**config.mk**
```make
export PLATFORM = asap7
export DESIGN_NAME = mu0_control_flat
export DESIGN_NICKNAME = d
export VERILOG_FILES = /design/src/rtl/mu0_mem_if.sv /design/src/rtl/mu0_control.sv /design/src/flat_wrapper.sv
export SDC_FILE = /design/constraint.sdc
export NUM_CORES = 1
export LEC_CHECK = 0
export ABC_AREA = 1
export BUFFER_PORTS_ARGS = -buffer_cell BUFx2_ASAP7_75t_R
export CAP_MARGIN = 20
export CORE_MARGIN = 1
export CORE_UTILIZATION = 45
export CORNER = TC
export DETAILED_ROUTE_END_ITERATION = 10
export GPL_TIMING_DRIVEN = 1
export MAX_ROUTING_LAYER = M5
export PLACE_DENSITY_LB_ADDON = 0.2
export SETUP_SLACK_MARGIN = 2.0
export SLEW_MARGIN = 20
export SYNTH_ARGS = -nofsm -noshare
export SYNTH_HDL_FRONTEND = slang
export SYNTH_SLANG_ARGS = --single-unit
```
**constraint.sdc**
```tcl
# times in ps, capacitances in fF
create_clock -name clk -period 225 [get_ports clk]
set_input_delay 45 -clock clk [delete_from_list [all_inputs] [get_ports clk]]
set_output_delay 45 -clock clk [all_outputs]
set_load 5 [all_outputs]
```
**src/rtl/mu0_mem_if.sv**
```systemverilog
// MU0 memory request/acknowledge bundle.
// The sequencer drives request and direction; memory answers with mem_ack.
interface mu0_mem_if;
    logic MEMrq;
    logic RnW;
    logic mem_ack;

    modport master (
        output MEMrq,
        output RnW,
        input  mem_ack
    );

    modport slave (
        input  MEMrq,
        input  RnW,
        output mem_ack
    );
endinterface

```
**src/rtl/mu0_control.sv**
```systemverilog
// MU0 fetch/execute sequencer with memory handshake,
// single-step pause and retired-instruction counter.
module mu0_control #(
    parameter int CNT_W = 16
) (
    input  logic             clk,
    input  logic             reset_n,
    input  logic [3:0]       F,
    input  logic             N,
    input  logic             Z,
    input  logic             step_en,
    input  logic             step,
    mu0_mem_if.master        mem,
    output logic             Asel,
    output logic             Xsel,
    output logic             Ysel,
    output logic [1:0]       M,
    output logic             PCEn,
    output logic             IREn,
    output logic             AccEn,
    output logic             Halted,
    output logic             fetch,
    output logic [CNT_W-1:0] instr_count
);

    typedef enum logic [1:0] {
        S_FETCH,
        S_EXEC,
        S_PAUSE,
        S_HALT
    } state_t;

    localparam logic [CNT_W-1:0] ONE = 1;

    state_t            r_state;
    state_t            w_next;
    logic [CNT_W-1:0]  r_count;
    logic              w_retire;
    logic              w_memrq;
    logic              w_rnw;
    logic              w_ack;

    assign mem.MEMrq   = w_memrq;
    assign mem.RnW     = w_rnw;
    assign w_ack       = mem.mem_ack;
    assign instr_count = r_count;

    always_ff @(posedge clk or negedge reset_n) begin
        if (!reset_n) begin
            r_state <= S_FETCH;
            r_count <= '0;
        end else begin
            r_state <= w_next;
            if (w_retire)
                r_count <= r_count + ONE;
        end
    end

    always_comb begin
        w_next   = r_state;
        w_retire = 1'b0;
        w_memrq  = 1'b0;
        w_rnw    = 1'b1;
        Asel     = 1'b0;
        Xsel     = 1'b0;
        Ysel     = 1'b0;
        M        = 2'b00;
        PCEn     = 1'b0;
        IREn     = 1'b0;
        AccEn    = 1'b0;
        Halted   = 1'b0;
        fetch    = 1'b0;

        unique case (r_state)
            S_FETCH: begin
                fetch   = 1'b1;
                w_memrq = 1'b1;
                Xsel    = 1'b1;
                M       = 2'b10;
                IREn    = w_ack;
                PCEn    = w_ack;
                if (w_ack)
                    w_next = S_EXEC;
            end
            S_EXEC: begin
                // Memory ops wait for mem_ack; everything else retires now.
                w_retire = 1'b1;
                case (F)
                    4'd0: begin
                        Asel     = 1'b1;
                        w_memrq  = 1'b1;
                        AccEn    = w_ack;
                        w_retire = w_ack;
                    end
                    4'd1: begin
                        Asel     = 1'b1;
                        w_memrq  = 1'b1;
                        w_rnw    = 1'b0;
                        w_retire = w_ack;
                    end
                    4'd2, 4'd3: begin
                        Asel     = 1'b1;
                        w_memrq  = 1'b1;
                        M        = (F == 4'd2) ? 2'b01 : 2'b11;
                        AccEn    = w_ack;
                        w_retire = w_ack;
                    end
                    4'd4: begin
                        Ysel = 1'b1;
                        PCEn = 1'b1;
                    end
                    4'd5: begin
                        Ysel = 1'b1;
                        PCEn = ~N;
                    end
                    4'd6: begin
                        Ysel = 1'b1;
                        PCEn = ~Z;
                    end
                    default: ;
                endcase
                if (w_retire) begin
                    if (F == 4'd7)
                        w_next = S_HALT;
                    else if (step_en)
                        w_next = S_PAUSE;
                    else
                        w_next = S_FETCH;
                end
            end
            S_PAUSE: begin
                if (step || !step_en)
                    w_next = S_FETCH;
            end
            S_HALT: begin
                Halted = 1'b1;
            end
            default: w_next = S_FETCH;
        endcase
    end

endmodule

```
**src/flat_wrapper.sv**
```systemverilog
// flat-port wrapper written by rule: the top's interface ports become plain ports
module mu0_control_flat 
#(
    parameter int CNT_W = 16
)
  (clk, reset_n, F, N, Z, step_en, step, Asel, Xsel, Ysel, M, PCEn, IREn, AccEn, Halted, fetch, instr_count, mem_MEMrq, mem_RnW, mem_mem_ack);
  mu0_mem_if mem_i ();
  input  logic clk;
  input  logic reset_n;
  input  logic [3:0] F;
  input  logic N;
  input  logic Z;
  input  logic step_en;
  input  logic step;
  output logic Asel;
  output logic Xsel;
  output logic Ysel;
  output logic [1:0] M;
  output logic PCEn;
  output logic IREn;
  output logic AccEn;
  output logic Halted;
  output logic fetch;
  output logic [CNT_W-1:0] instr_count;
  output wire logic [$bits(mem_i.MEMrq)-1:0] mem_MEMrq;
  output wire logic [$bits(mem_i.RnW)-1:0] mem_RnW;
  input wire logic [$bits(mem_i.mem_ack)-1:0] mem_mem_ack;
  assign mem_MEMrq = mem_i.MEMrq;
  assign mem_RnW = mem_i.RnW;
  assign mem_i.mem_ack = mem_mem_ack;
  mu0_control #(.CNT_W(CNT_W)) u_core (.clk(clk), .reset_n(reset_n), .F(F), .N(N), .Z(Z), .step_en(step_en), .step(step), .mem(mem_i), .Asel(Asel), .Xsel(Xsel), .Ysel(Ysel), .M(M), .PCEn(PCEn), .IREn(IREn), .AccEn(AccEn), .Halted(Halted), .fetch(fetch), .instr_count(instr_count));
endmodule
```
# After elaboration in Yosys (flattened, before gate mapping)
# Cells that the tools add are included.
[totals]
reg_bits = 18
inputBits = 11
output_inout_bits = 28
elab_cells = 54
[classes]
n_addsub = 1
eq_ne = 13
n_mux = 26
bitwise_logic = 2
n_reduce_logical = 10
[ops]
columns = ["cell", "n"]
rows = [
  ["16-bit by 1-bit adder with 16-bit output, second input constant", 1],
  ["4-bit by 3-bit equality test with 1-bit output, second input constant", 4],
  ["1-bit 2-to-1 mux", 14],
  ["2-bit 2-to-1 mux", 7],
  ["4-bit by 2-bit equality test with 1-bit output, second input constant", 2],
  ["2-bit case mux with 3 select lines", 1],
  ["3-bit OR reduction", 2],
  ["2-bit equality test, second input constant", 2],
  ["4-bit by 1-bit equality test with 1-bit output, second input constant", 1],
  ["4-bit logical NOT", 1],
  ["2-bit by 1-bit != test with 1-bit output, second input constant", 2],
  ["1-bit case mux with 2 select lines", 2],
  ["2-bit case mux with 2 select lines", 1],
  ["4-bit AND reduction", 1],
  ["4-bit OR reduction", 1],
  ["1-bit case mux with 3 select lines", 1],
  ["3-bit nonzero test", 1],
  ["2-bit by 1-bit equality test with 1-bit output, second input constant", 1],
  ["2-bit logical NOT", 1],
  ["2-bit != test, second input constant", 1],
  ["1-bit inverter", 2],
  ["2-bit OR reduction", 1],
  ["1-bit logical NOT", 1],
  ["1-bit logical OR", 1],
]

# Logic depth before layout (Yosys ltp)
# Gate-level depths: netlist of the first run.
[logic_depth]
depth_word = 6
depth_mapped = 7
mapped_depth_nobuf = 6

# Least setup slack after synthesis of the first run
# No wires, ideal clock.
[synth_timing]
path_type = "register to output"
from = "reg u_core.r_state[0]"
to = "out AccEn"
arrival_time_ps = 198.9
required_ps = 180.0
setup_slack_ps = -18.9
stages_incl_launch_ff = 6
path_buffers = 1
path_cell_list = "DFFASRHQNx1 BUFx12f INVx6 NAND2x2 NOR2x1 AND3x1"
[synth_between]
elab_chain_cells = 2
[synth_rtl]
columns = ["item", "line_no", "source"]
rows = [
  ["from (decl)", "mu0_control.sv:35", "state_t r_state;"],
  ["from (signal assigned)", "mu0_control.sv:53", "r_state <= w_next;"],
  ["2-bit by 1-bit equality test with 1-bit output", "mu0_control.sv:74", "unique case (r_state)"],
  ["1-bit 2-to-1 mux", "mu0_control.sv:74", ""],
  ["to (decl)", "flat_wrapper.sv:21", "output logic AccEn;"],
]
# Every way passes these cells.

# Final worst setup path of the first run
[layout_timing]
from = "reg u_core.r_state[0]"
to = "out PCEn"
[layout_between]
elab_chain_cells = 2
elab_cells_between_ends = 3
classes_between = "eq/ne (1); mux (1); reduce/logical (1)"
[layout_rtl]
columns = ["item", "line_no", "source"]
rows = [
  ["2-bit by 1-bit equality test with 1-bit output or 2-bit logical NOT (tied branches)", "mu0_control.sv:74", ""],
  ["1-bit case mux with 2 select lines *", "mu0_control.sv:74", ""],
  ["to (decl)", "flat_wrapper.sv:19", "output logic PCEn;"],
]
# Mark *: on every way between the ends. The rest lies on a longest branch, timed or not.

==> impl_metrics.env, run 1 <==
export IMPL_hold_viol=0
export IMPL_grt_max_degree=19
export IMPL_grt_overflow_total=0
export IMPL_cts_tree="built"
export IMPL_r2r_start="u_core.r_state[0]"
export IMPL_ys_async_sr_fraction=1.00
export IMPL_core_area_sq_um=42.3
export IMPL_viasPerCell=5.27
export IMPL_p_per_area_nw_per_um2=29400
export IMPL_cpMostUsedCell="BUFx3"
export IMPL_top_layer_used="M5"
export IMPL_seqPwrFrac=0.189
export IMPL_grt_pass1_vias=1608
export IMPL_cts_buffers=3
export IMPL_clockPowerShare=0.067
export IMPL_wl_m3_microns=222
export IMPL_diodes=0
export IMPL_max_freq_mhz=3540
export IMPL_routabilityCongestion=0.570
export IMPL_clkTransAtPathRegs_ps=35
export IMPL_start_kind="flop"
export IMPL_areaGrowthSynthToFinish_pct=54.4
export IMPL_finalSetupViolCount=30
export IMPL_slew_headroom=0.750
export IMPL_initial_utilization=0.459
export IMPL_synth_main_ff_cell="DFFASRHQNx1"
export IMPL_required_ps=180
export IMPL_synth_cells=149
export IMPL_dr_pass1_iters=2
export IMPL_failed_checks="setup timing"
export IMPL_fin_worst_skew_ps=5.03
export IMPL_hold_class="in2async"
export IMPL_crit_family="buffers and inverters"
export IMPL_route_detailed_drc=0
export IMPL_vias=1571
export IMPL_num_rows=24
export IMPL_synth_seq_cells=18
export IMPL_dp_hpwl_microns=319
export IMPL_drtIter0Drc=9
export IMPL_syn_area_sq_um=19.4
export IMPL_max_cap_viol_count=0
export IMPL_io_pins=39
export IMPL_p_leak_nw=27.1
export IMPL_p_switching_uw=399
export IMPL_crit_path_max_fanout=3
export IMPL_slew_viol_final=0
export IMPL_grt_first_pass_wirelength_microns=696
export IMPL_die_w_microns=8.57
export IMPL_cts_root_buf="BUFx2"
export IMPL_grt_setup_unrepaired="true"
export IMPL_intPower_uw=483
export IMPL_grt_usage=0.0946
export IMPL_fin_crit_ps=283
export IMPL_irDropWorstVdd_mv=5.12
export IMPL_h_tree_depth=1
export IMPL_startpoint="u_core.r_state[0]"
export IMPL_worstPathCellList="BUFx3, INVx6, NAND2x2, OR4x1, OAI22x1, BUFx3"
export IMPL_syn_area_per_cell_sq_um=0.130
export IMPL_clockBufferDepth=2
export IMPL_clkSinkCount=18
export IMPL_comb_power_share=0.743
export IMPL_wl_m2_microns=151
export IMPL_ys_types=28
export IMPL_slowest_delay_ps=60
export IMPL_r2r_slack_ps=-31
export IMPL_max_slew_worst_pin_slew_ps=80.1
export IMPL_port_buffers=38
export IMPL_finalWorstSetupSlack_ps=-57.7
export IMPL_seq_area_frac_synth=0.351
export IMPL_wl_per_cell_microns=1.42
export IMPL_criticalPathCategory="reg2out"
export IMPL_layout_cells_non_filler=298
export IMPL_ant_nets=0
export IMPL_timing_critical_path_buf_inv=3
export IMPL_drive_gt1_frac=0.488
export IMPL_holdWs_ps=0.421
export IMPL_yosysWarnings=1
export IMPL_status="finished with violations"
export IMPL_die_h_microns=8.57
export IMPL_dieArea_sq_um=73.4
export IMPL_wl_microns=423
export IMPL_layout_common_cells="BUFx3, INVx1, BUFx2, NOR2x1, NAND2x1"
export IMPL_cp_end_kind="output pin"
export IMPL_wl_m4_microns=33
export IMPL_switching_share=0.453
export IMPL_cp_arrival_ps=238
export IMPL_insertion_delay_ps=47
export IMPL_cts_hold_buffers_added=0
export IMPL_pre_cts_ws_ps=-26.9
export IMPL_place_inst=269
export IMPL_num_nets_final=262
export IMPL_power_uw=882
export IMPL_fin_crit_sh=1.26
export IMPL_layout_commonest_cell="BUFx3"
export IMPL_fin_util=0.708
export IMPL_crit_slowest_cell="DFFASRHQNx1"
[logic make-up (layout without fill, tap and decap cells)]
group,Yosys count,in the layout,synth area share
buffers and inverters,34,118,0.0991
other,1,18,0.00225
and+or+nand+nor,66,66,0.338
xor gates and xnor gates,13,13,0.109
AOI/OAI and AO/OA,17,17,0.101
DFF,18,18,0.351
[worst paths after layout]
check / to / depth (start not counted)
hold / removal: u_core.instr_count[11] / 1
setup reg to reg: u_core.instr_count[11] / 9
setup / recovery: PCEn / 6
min in group clk: u_core.r_state[1] / 4
hold reg to reg: u_core.instr_count[15] / 1
max in group asynchronous: u_core.instr_count[6] / 1
[state kept, by name, summed over array words and instances (netlist names)]
signal and count:
u_core.instr_count 16, u_core.r_state 2
[area by class of cell]
| cell class | instances | area [sq um] |
|---|---|---|
| clock buffer | 4 | 0.394 |
| tap | 48 | 1.40 |
| inverter | 31 | 1.55 |
| sequential | 18 | 6.82 |
| timing repair buffer | 83 | 7.90 |
| tie | 18 | 0.787 |
| fill | 216 | 12.3 |
| multi-input combinational | 96 | 11.1 |
[cells in the mapped netlist (all sizes together), types with 2 or more instances]
cell       count  area, sq um
AND2           5        0.496
AND3           3        0.262
AO21           2        0.175
AOI21          8        0.933
BUF            3        0.481
DFFASRHQN     18         6.82
INV           31         1.44
NAND2         22         1.98
NAND3          7         1.12
NOR2          24         2.10
NOR3           2        0.321
OAI21          3        0.350
XOR2          13         2.11
[power groups by stage]
stage / Clock, mW / Combinational [mW] / Sequential, mW
finish: 0.0595 / 0.655 / 0.167
global route: 0.0628 / 0.679 / 0.169
global placement: 0 / 0.481 / 0.184
CTS: 0.0604 / 0.610 / 0.169
floorplan: 0 / 0.370 / 0.177
detailed placement: 0 / 0.486 / 0.185
[what timing repair did]
action / in CTS / in global routing
setup buffers: 16 / 10
pin swaps: 13 / 8
resized for setup: 37 / 14
setup endpoints to repair: 35 / 39
[worst register-to-register path, delay by kind of cell (launching register included)]
family,cells,stage delay (ps)
AOI/OAI and AO/OA,1,14
DFF,1,60
xor gates and xnor gates,1,35
buffers and inverters,5,106
and+or+nand+nor,2,28
[metrics by stage]
stage	setup TNS, ps	area [sq um]
floorplan	-65.1	20.4
global placement	-131	26.0
detailed placement	-192	26.0
CTS	-873	28.9
global route	-1173	30.0
finish	-945	30.0
[per-layer routing]
metal | global-route usage | up-vias
M7 | - | -
M6 | - | 0
M5 | 0.0201 | 0
M4 | 0.0285 | 27
M3 | 0.159 | 83
M2 | 0.143 | 834
M1 | - | 627
No activity file was read; power rests on OpenSTA's default activity.
==> inputs of run 2 (changes only) <==
CORE_UTILIZATION = 40   (was 45)
==> run 2 against run 1 <==
Net effect:
- the run still ends with setup timing unresolved
- die area increased by 9.5%
- critical path depth is the same
- largest cell class unchanged
- clock power is 2% higher
- first-iteration DRC count decreased by 56%
- total power increased by 6.6%
- final cell count rose by 3.4%
- utilization decreased by 3.4 points
- non-clock buffer count rose by 8
==> impl_metrics.env, run 2 (synthesis results as in run 1) <==
export IMPL_num_nets_final=270
export IMPL_worstPathCellList="INVx6, NAND2x2, BUFx6f, NOR2x2, AND3x2, BUFx6f"
export IMPL_place_inst=274
export IMPL_cpMostUsedCell="BUFx6f"
export IMPL_core_area_sq_um=46.7
export IMPL_clkTransAtPathRegs_ps=34
export IMPL_startpoint="u_core.r_state[0]"
export IMPL_fin_crit_ps=290
export IMPL_grt_overflow_total=0
export IMPL_power_uw=940
export IMPL_layout_common_cells="BUFx3, INVx1, BUFx2, NOR2x1"
export IMPL_viasPerCell=5.15
export IMPL_dr_pass1_iters=2
export IMPL_num_rows=25
export IMPL_areaGrowthSynthToFinish_pct=62.0
export IMPL_fin_crit_sh=1.29
export IMPL_cp_depth=6
export IMPL_slew_headroom=0.739
export IMPL_fin_worst_skew_ps=3.81
export IMPL_dp_hpwl_microns=317
export IMPL_wl_per_cell_microns=1.43
export IMPL_max_cap_viol_count=0
export IMPL_finalWorstSetupSlack_ps=-65.1
export IMPL_irDropWorstVdd_mv=4.89
export IMPL_max_freq_mhz=3450
export IMPL_endpoint="AccEn"
export IMPL_initial_utilization=0.416
export IMPL_route_detailed_drc=0
export IMPL_drive_gt1_frac=0.523
export IMPL_grt_max_degree=19
export IMPL_crit_slowest_cell="DFFASRHQNx1"
export IMPL_slowest_delay_ps=85
export IMPL_required_ps=180
export IMPL_reg2regPathDepth=8
export IMPL_routabilityCongestion=0.600
export IMPL_cts_tree="built"
export IMPL_layout_cells_non_filler=308
export IMPL_drtIter0Drc=4
export IMPL_cp_end_kind="output pin"
export IMPL_p_per_area_nw_per_um2=29900
export IMPL_ant_nets=0
export IMPL_die_h_microns=8.97
export IMPL_clockBufferDepth=2
export IMPL_grt_setup_unrepaired="true"
export IMPL_placed_area_sq_um=26.2
export IMPL_crit_path_max_fanout=3
export IMPL_status="finished with violations"
export IMPL_slew_viol_final=0
export IMPL_crit_family="flip-flops"
export IMPL_cts_buffers=3
export IMPL_hold_viol=0
export IMPL_cts_root_buf="BUFx2"
export IMPL_grt_usage=0.0875
export IMPL_r2r_start="u_core.r_state[0]"
export IMPL_grt_pass1_vias=1579
export IMPL_dieArea_sq_um=80.4
export IMPL_criticalPathCategory="reg2out"
export IMPL_failed_checks="setup timing"
export IMPL_io_pins=39
export IMPL_cts_hold_buffers_added=0
export IMPL_p_leak_nw=29.5
export IMPL_r2r_slack_ps=-39
export IMPL_grt_first_pass_wirelength_microns=676
export IMPL_h_tree_depth=1
export IMPL_insertion_delay_ps=47
export IMPL_clkSinkCount=18
export IMPL_timing_critical_path_buf_inv=3
export IMPL_largest_reg_flops=16
export IMPL_layout_commonest_cell="BUFx3"
export IMPL_vias=1587
export IMPL_die_w_microns=8.97
export IMPL_hold_class="in2async"
export IMPL_cp_arrival_ps=245
export IMPL_port_buffers=38
export IMPL_start_kind="flop"
export IMPL_finalSetupViolCount=31
export IMPL_design_area_sq_um=31.5
export IMPL_reg2reg_to="u_core.instr_count[12]"
export IMPL_wl_microns=441
export IMPL_diodes=0
export IMPL_max_slew_worst_pin_slew_ps=83.4
export IMPL_pre_cts_ws_ps=-23.5
run 2: timing repair:
action	in CTS	in global routing
pin swaps	14	15
gates resized for setup	36	27
setup buffers	19	11
endpoints found under the setup margin	37	39
run 2: area by class of cell:
type | count | area, sq um
Tap cell | 50 | 1.46
Sequential cell | 18 | 6.82
Fill cell | 222 | 15.2
Tie cell | 18 | 0.787
Timing Repair Buffer | 91 | 8.94
Inverter | 31 | 1.56
Clock buffer | 4 | 0.394
Multi-Input combinational cell | 96 | 11.5
run 2: through the flow:
step                hold WS (ps)   util  TNS (ps)
floorplan                   23.8      -     -65.1
global placement            59.4  0.562      -130
detailed placement          60.1  0.562      -197
CTS                         2.60  0.628      -932
global route                1.73  0.674     -1308
finish                      2.03  0.674     -1097
run 2: how the worst min path moves through the flow:
stage                             end  slack, ps  cells past startpoint
2_1_floorplan   u_core.instr_count[0]         24                      0
3_3_place_gp   u_core.instr_count[12]         59                      1
3_5_place_dp   u_core.instr_count[12]         60                      1
4_1_cts        u_core.instr_count[11]          3                      1
5_1_grt        u_core.instr_count[11]          2                      1
6_report       u_core.instr_count[12]          2                      1
run 2: power breakdown:
part / switching, mW / internal, mW
Combinational: 0.359 / 0.354
Sequential: 0.0278 / 0.138
Clock: 0.0321 / 0.0287
run 2: per-layer routing:
layer / GRT usage / routed length [microns] / up-vias
M1: - / - / 640
M2: 0.132 / 160 / 862
M3: 0.144 / 228 / 66
M4: 0.0215 / 31 / 19
M5: 0.0291 / 19 / 0
M6: - / 0 / 0
M7: - / 0 / -
==> inputs of run 3 (changes only) <==
ABC_AREA = not set   (was 1)
==> run 3 against run 2 <==
Net effect:
- the run still ends with setup timing unresolved
- critical path depth is the same
- total power down 18%
- count of clock-buffer cells in the layout unchanged
- critical path type unchanged
==> impl_metrics.env, run 3 <==
export IMPL_seq_area_frac_synth=0.446
export IMPL_viasPerCell=5.48
export IMPL_criticalPathCategory="reg2out"
export IMPL_clkTransAtPathRegs_ps=32
export IMPL_hold_viol=0
export IMPL_multi_input_area_sq_um=7.32
export IMPL_num_rows=22
export IMPL_startpoint="u_core.r_state[0]"
export IMPL_initial_utilization=0.419
export IMPL_synth_main_ff_cell="DFFASRHQNx1"
export IMPL_cp_arrival_ps=233
export IMPL_synth_most_common_cell="INVx1"
export IMPL_synth_cells=108
export IMPL_p_leak_nw=22.8
export IMPL_synth_top_cell_by_area="DFFASRHQNx1"
export IMPL_wl_per_cell_microns=1.43
export IMPL_failed_checks="setup timing"
export IMPL_drtIter0Drc=15
export IMPL_status="finished with violations"
export IMPL_grt_usage=0.0845
export IMPL_n_fill_cell=185
export IMPL_dp_hpwl_microns=261
export IMPL_fin_worst_skew_ps=3.82
export IMPL_num_nets_final=210
export IMPL_routabilityCongestion=0.550
export IMPL_wl_m2_microns=116
export IMPL_hold_class="in2async"
export IMPL_slew_viol_final=0
export IMPL_finalWorstSetupSlack_ps=-52.9
export IMPL_synth_top_area_frac=0.446
export IMPL_wl_m3_microns=175
export IMPL_route_detailed_drc=0
export IMPL_start_kind="flop"
export IMPL_pre_cts_ws_ps=-44.5
export IMPL_syn_area_sq_um=15.3
export IMPL_p_per_area_nw_per_um2=30600
export IMPL_largest_reg_flops=16
export IMPL_ant_nets=0
export IMPL_crit_path_max_fanout=3
export IMPL_clkSinkCount=18
export IMPL_drive_gt1_frac=0.586
export IMPL_layout_common_cells="BUFx3, BUFx2, BUFx6f, DFFASRHQNx1, TIEHIx1"
export IMPL_areaGrowthSynthToFinish_pct=65.4
export IMPL_wl_m4_microns=28
export IMPL_grt_pass1_vias=1269
export IMPL_grt_overflow_total=0
export IMPL_cts_root_buf="BUFx2"
export IMPL_slew_headroom=0.747
export IMPL_grt_setup_unrepaired="true"
export IMPL_vias=1326
export IMPL_dieArea_sq_um=67.0
export IMPL_design_area_sq_um=25.3
export IMPL_grt_max_degree=19
export IMPL_fin_crit_sh=1.24
export IMPL_r2r_start="u_core.instr_count[1]"
export IMPL_grt_first_pass_wirelength_microns=554
export IMPL_max_freq_mhz=3600
export IMPL_core_area_sq_um=36.6
export IMPL_synthTopCellsByArea="DFFASRHQNx1, XNOR2x2, INVx1"
export IMPL_max_cap_viol_count=0
export IMPL_ys_async_sr_fraction=1.00
export IMPL_h_tree_depth=1
export IMPL_ys_types=24
export IMPL_port_buffers=38
export IMPL_cts_hold_buffers_added=0
export IMPL_syn_area_per_cell_sq_um=0.142
export IMPL_yosys_top_cells_count="INVx1, DFFASRHQNx1, XNOR2x2"
export IMPL_layout_commonest_cell="BUFx3"
export IMPL_fin_util=0.693
export IMPL_yosysWarnings=1
export IMPL_clockBufferDepth=2
export IMPL_max_slew_worst_pin_slew_ps=81.0
export IMPL_diodes=0
export IMPL_dr_pass1_iters=2
export IMPL_cts_buffers=3
export IMPL_cts_tree="built"
export IMPL_placed_area_sq_um=21.9
export IMPL_wl_microns=347
export IMPL_insertion_delay_ps=46
export IMPL_required_ps=180
export IMPL_io_pins=39
export IMPL_finalSetupViolCount=27
export IMPL_irDropWorstVdd_mv=8.60
export IMPL_die_w_microns=8.19
export IMPL_synth_seq_cells=18
export IMPL_layout_cells_non_filler=242
export IMPL_place_inst=224
export IMPL_fin_crit_ps=278
export IMPL_cp_end_kind="output pin"
export IMPL_register_area_sq_um=6.82
export IMPL_die_h_microns=8.19
==> run 3: cell count changes after synthesis, sizes merged, moves of 7 or more <==
cell   change
AOI21      -7
INV        -8
NAND2     -20
NAND3      -7
NOR2      -21
OR4        +7
XNOR2     +14
XOR2      -13
==> run 3: layout make-up <==
class                   count  area share
tie cells                  18      0.0311
multi-input cells          60       0.289
clock buffers               4      0.0155
well taps                  44      0.0507
inverters                  23      0.0489
flip-flops and latches     18       0.269
repair buffers             75       0.295
==> run 3: metal layers <==
| metal | up-vias | global-route usage | part of all wire |
|---|---|---|---|
| M5 | 0 | 0.0335 | 0.075 |
| M3 | 81 | 0.136 | 0.50 |
| M7 | - | - | 0 |
| M6 | 0 | - | 0 |
| M4 | 33 | 0.0221 | 0.081 |
| M2 | 704 | 0.126 | 0.33 |
| M1 | 508 | - | - |
==> run 3: worst max-delay path, stage by stage (launching register included) <==
cell and delay (ps):
DFFASRHQNx1 65, BUFx6f 24, INVx5 8, BUFx6f 15, AND5x2 33, AO21x2 23, BUFx6f 19
==> run 3: path summary, 6_finish.rpt <==
check	end	slack [ps]	cells after the start
min in group clk	u_core.r_state[1]	18	3
max in group asynchronous	u_core.instr_count[8]	199	1
min	u_core.instr_count[15]	3	1
max reg2reg	u_core.instr_count[13]	-42	5
max	PCEn	-53	6
min reg2reg	u_core.instr_count[15]	65	2
==> run 3: repair_timing <==
item / CTS / global route
cloned: 0 / 0
endpoints found under the hold margin: 0 / 0
endpoints found under the setup margin: 32 / 37
resized for setup: 53 / 18
setup buffers: 9 / 7
pin swaps: 17 / 3
==> run 3: metrics by stage <==
| stage | hold slack (ps) | setup TNS, ps | total power, mW |
|---|---|---|---|
| 2_1_floorplan | 23.8 | -313 | 0.464 |
| 3_3_place_gp | 57.4 | -315 | 0.600 |
| 3_5_place_dp | 58.0 | -422 | 0.605 |
| 4_1_cts | 2.42 | -905 | 0.742 |
| 5_1_grt | 1.60 | -1093 | 0.799 |
| 6_report | 2.95 | -921 | 0.775 |
==> run 3: kinds of logic after synthesis <==
group                     count (synthesis)  synth area share
and+or+nand+nor                          34             0.217
buffers and inverters                    29             0.100
DFF                                      18             0.446
xor gates and xnor gates                 14             0.150
AOI/OAI and AO/OA                        12            0.0838
other                                     1           0.00286
==> run 3: report_power, final <==
group | internal [mW] | switching, mW
Combinational | 0.283 | 0.259
Sequential | 0.151 | 0.0247
Clock | 0.0286 | 0.0295
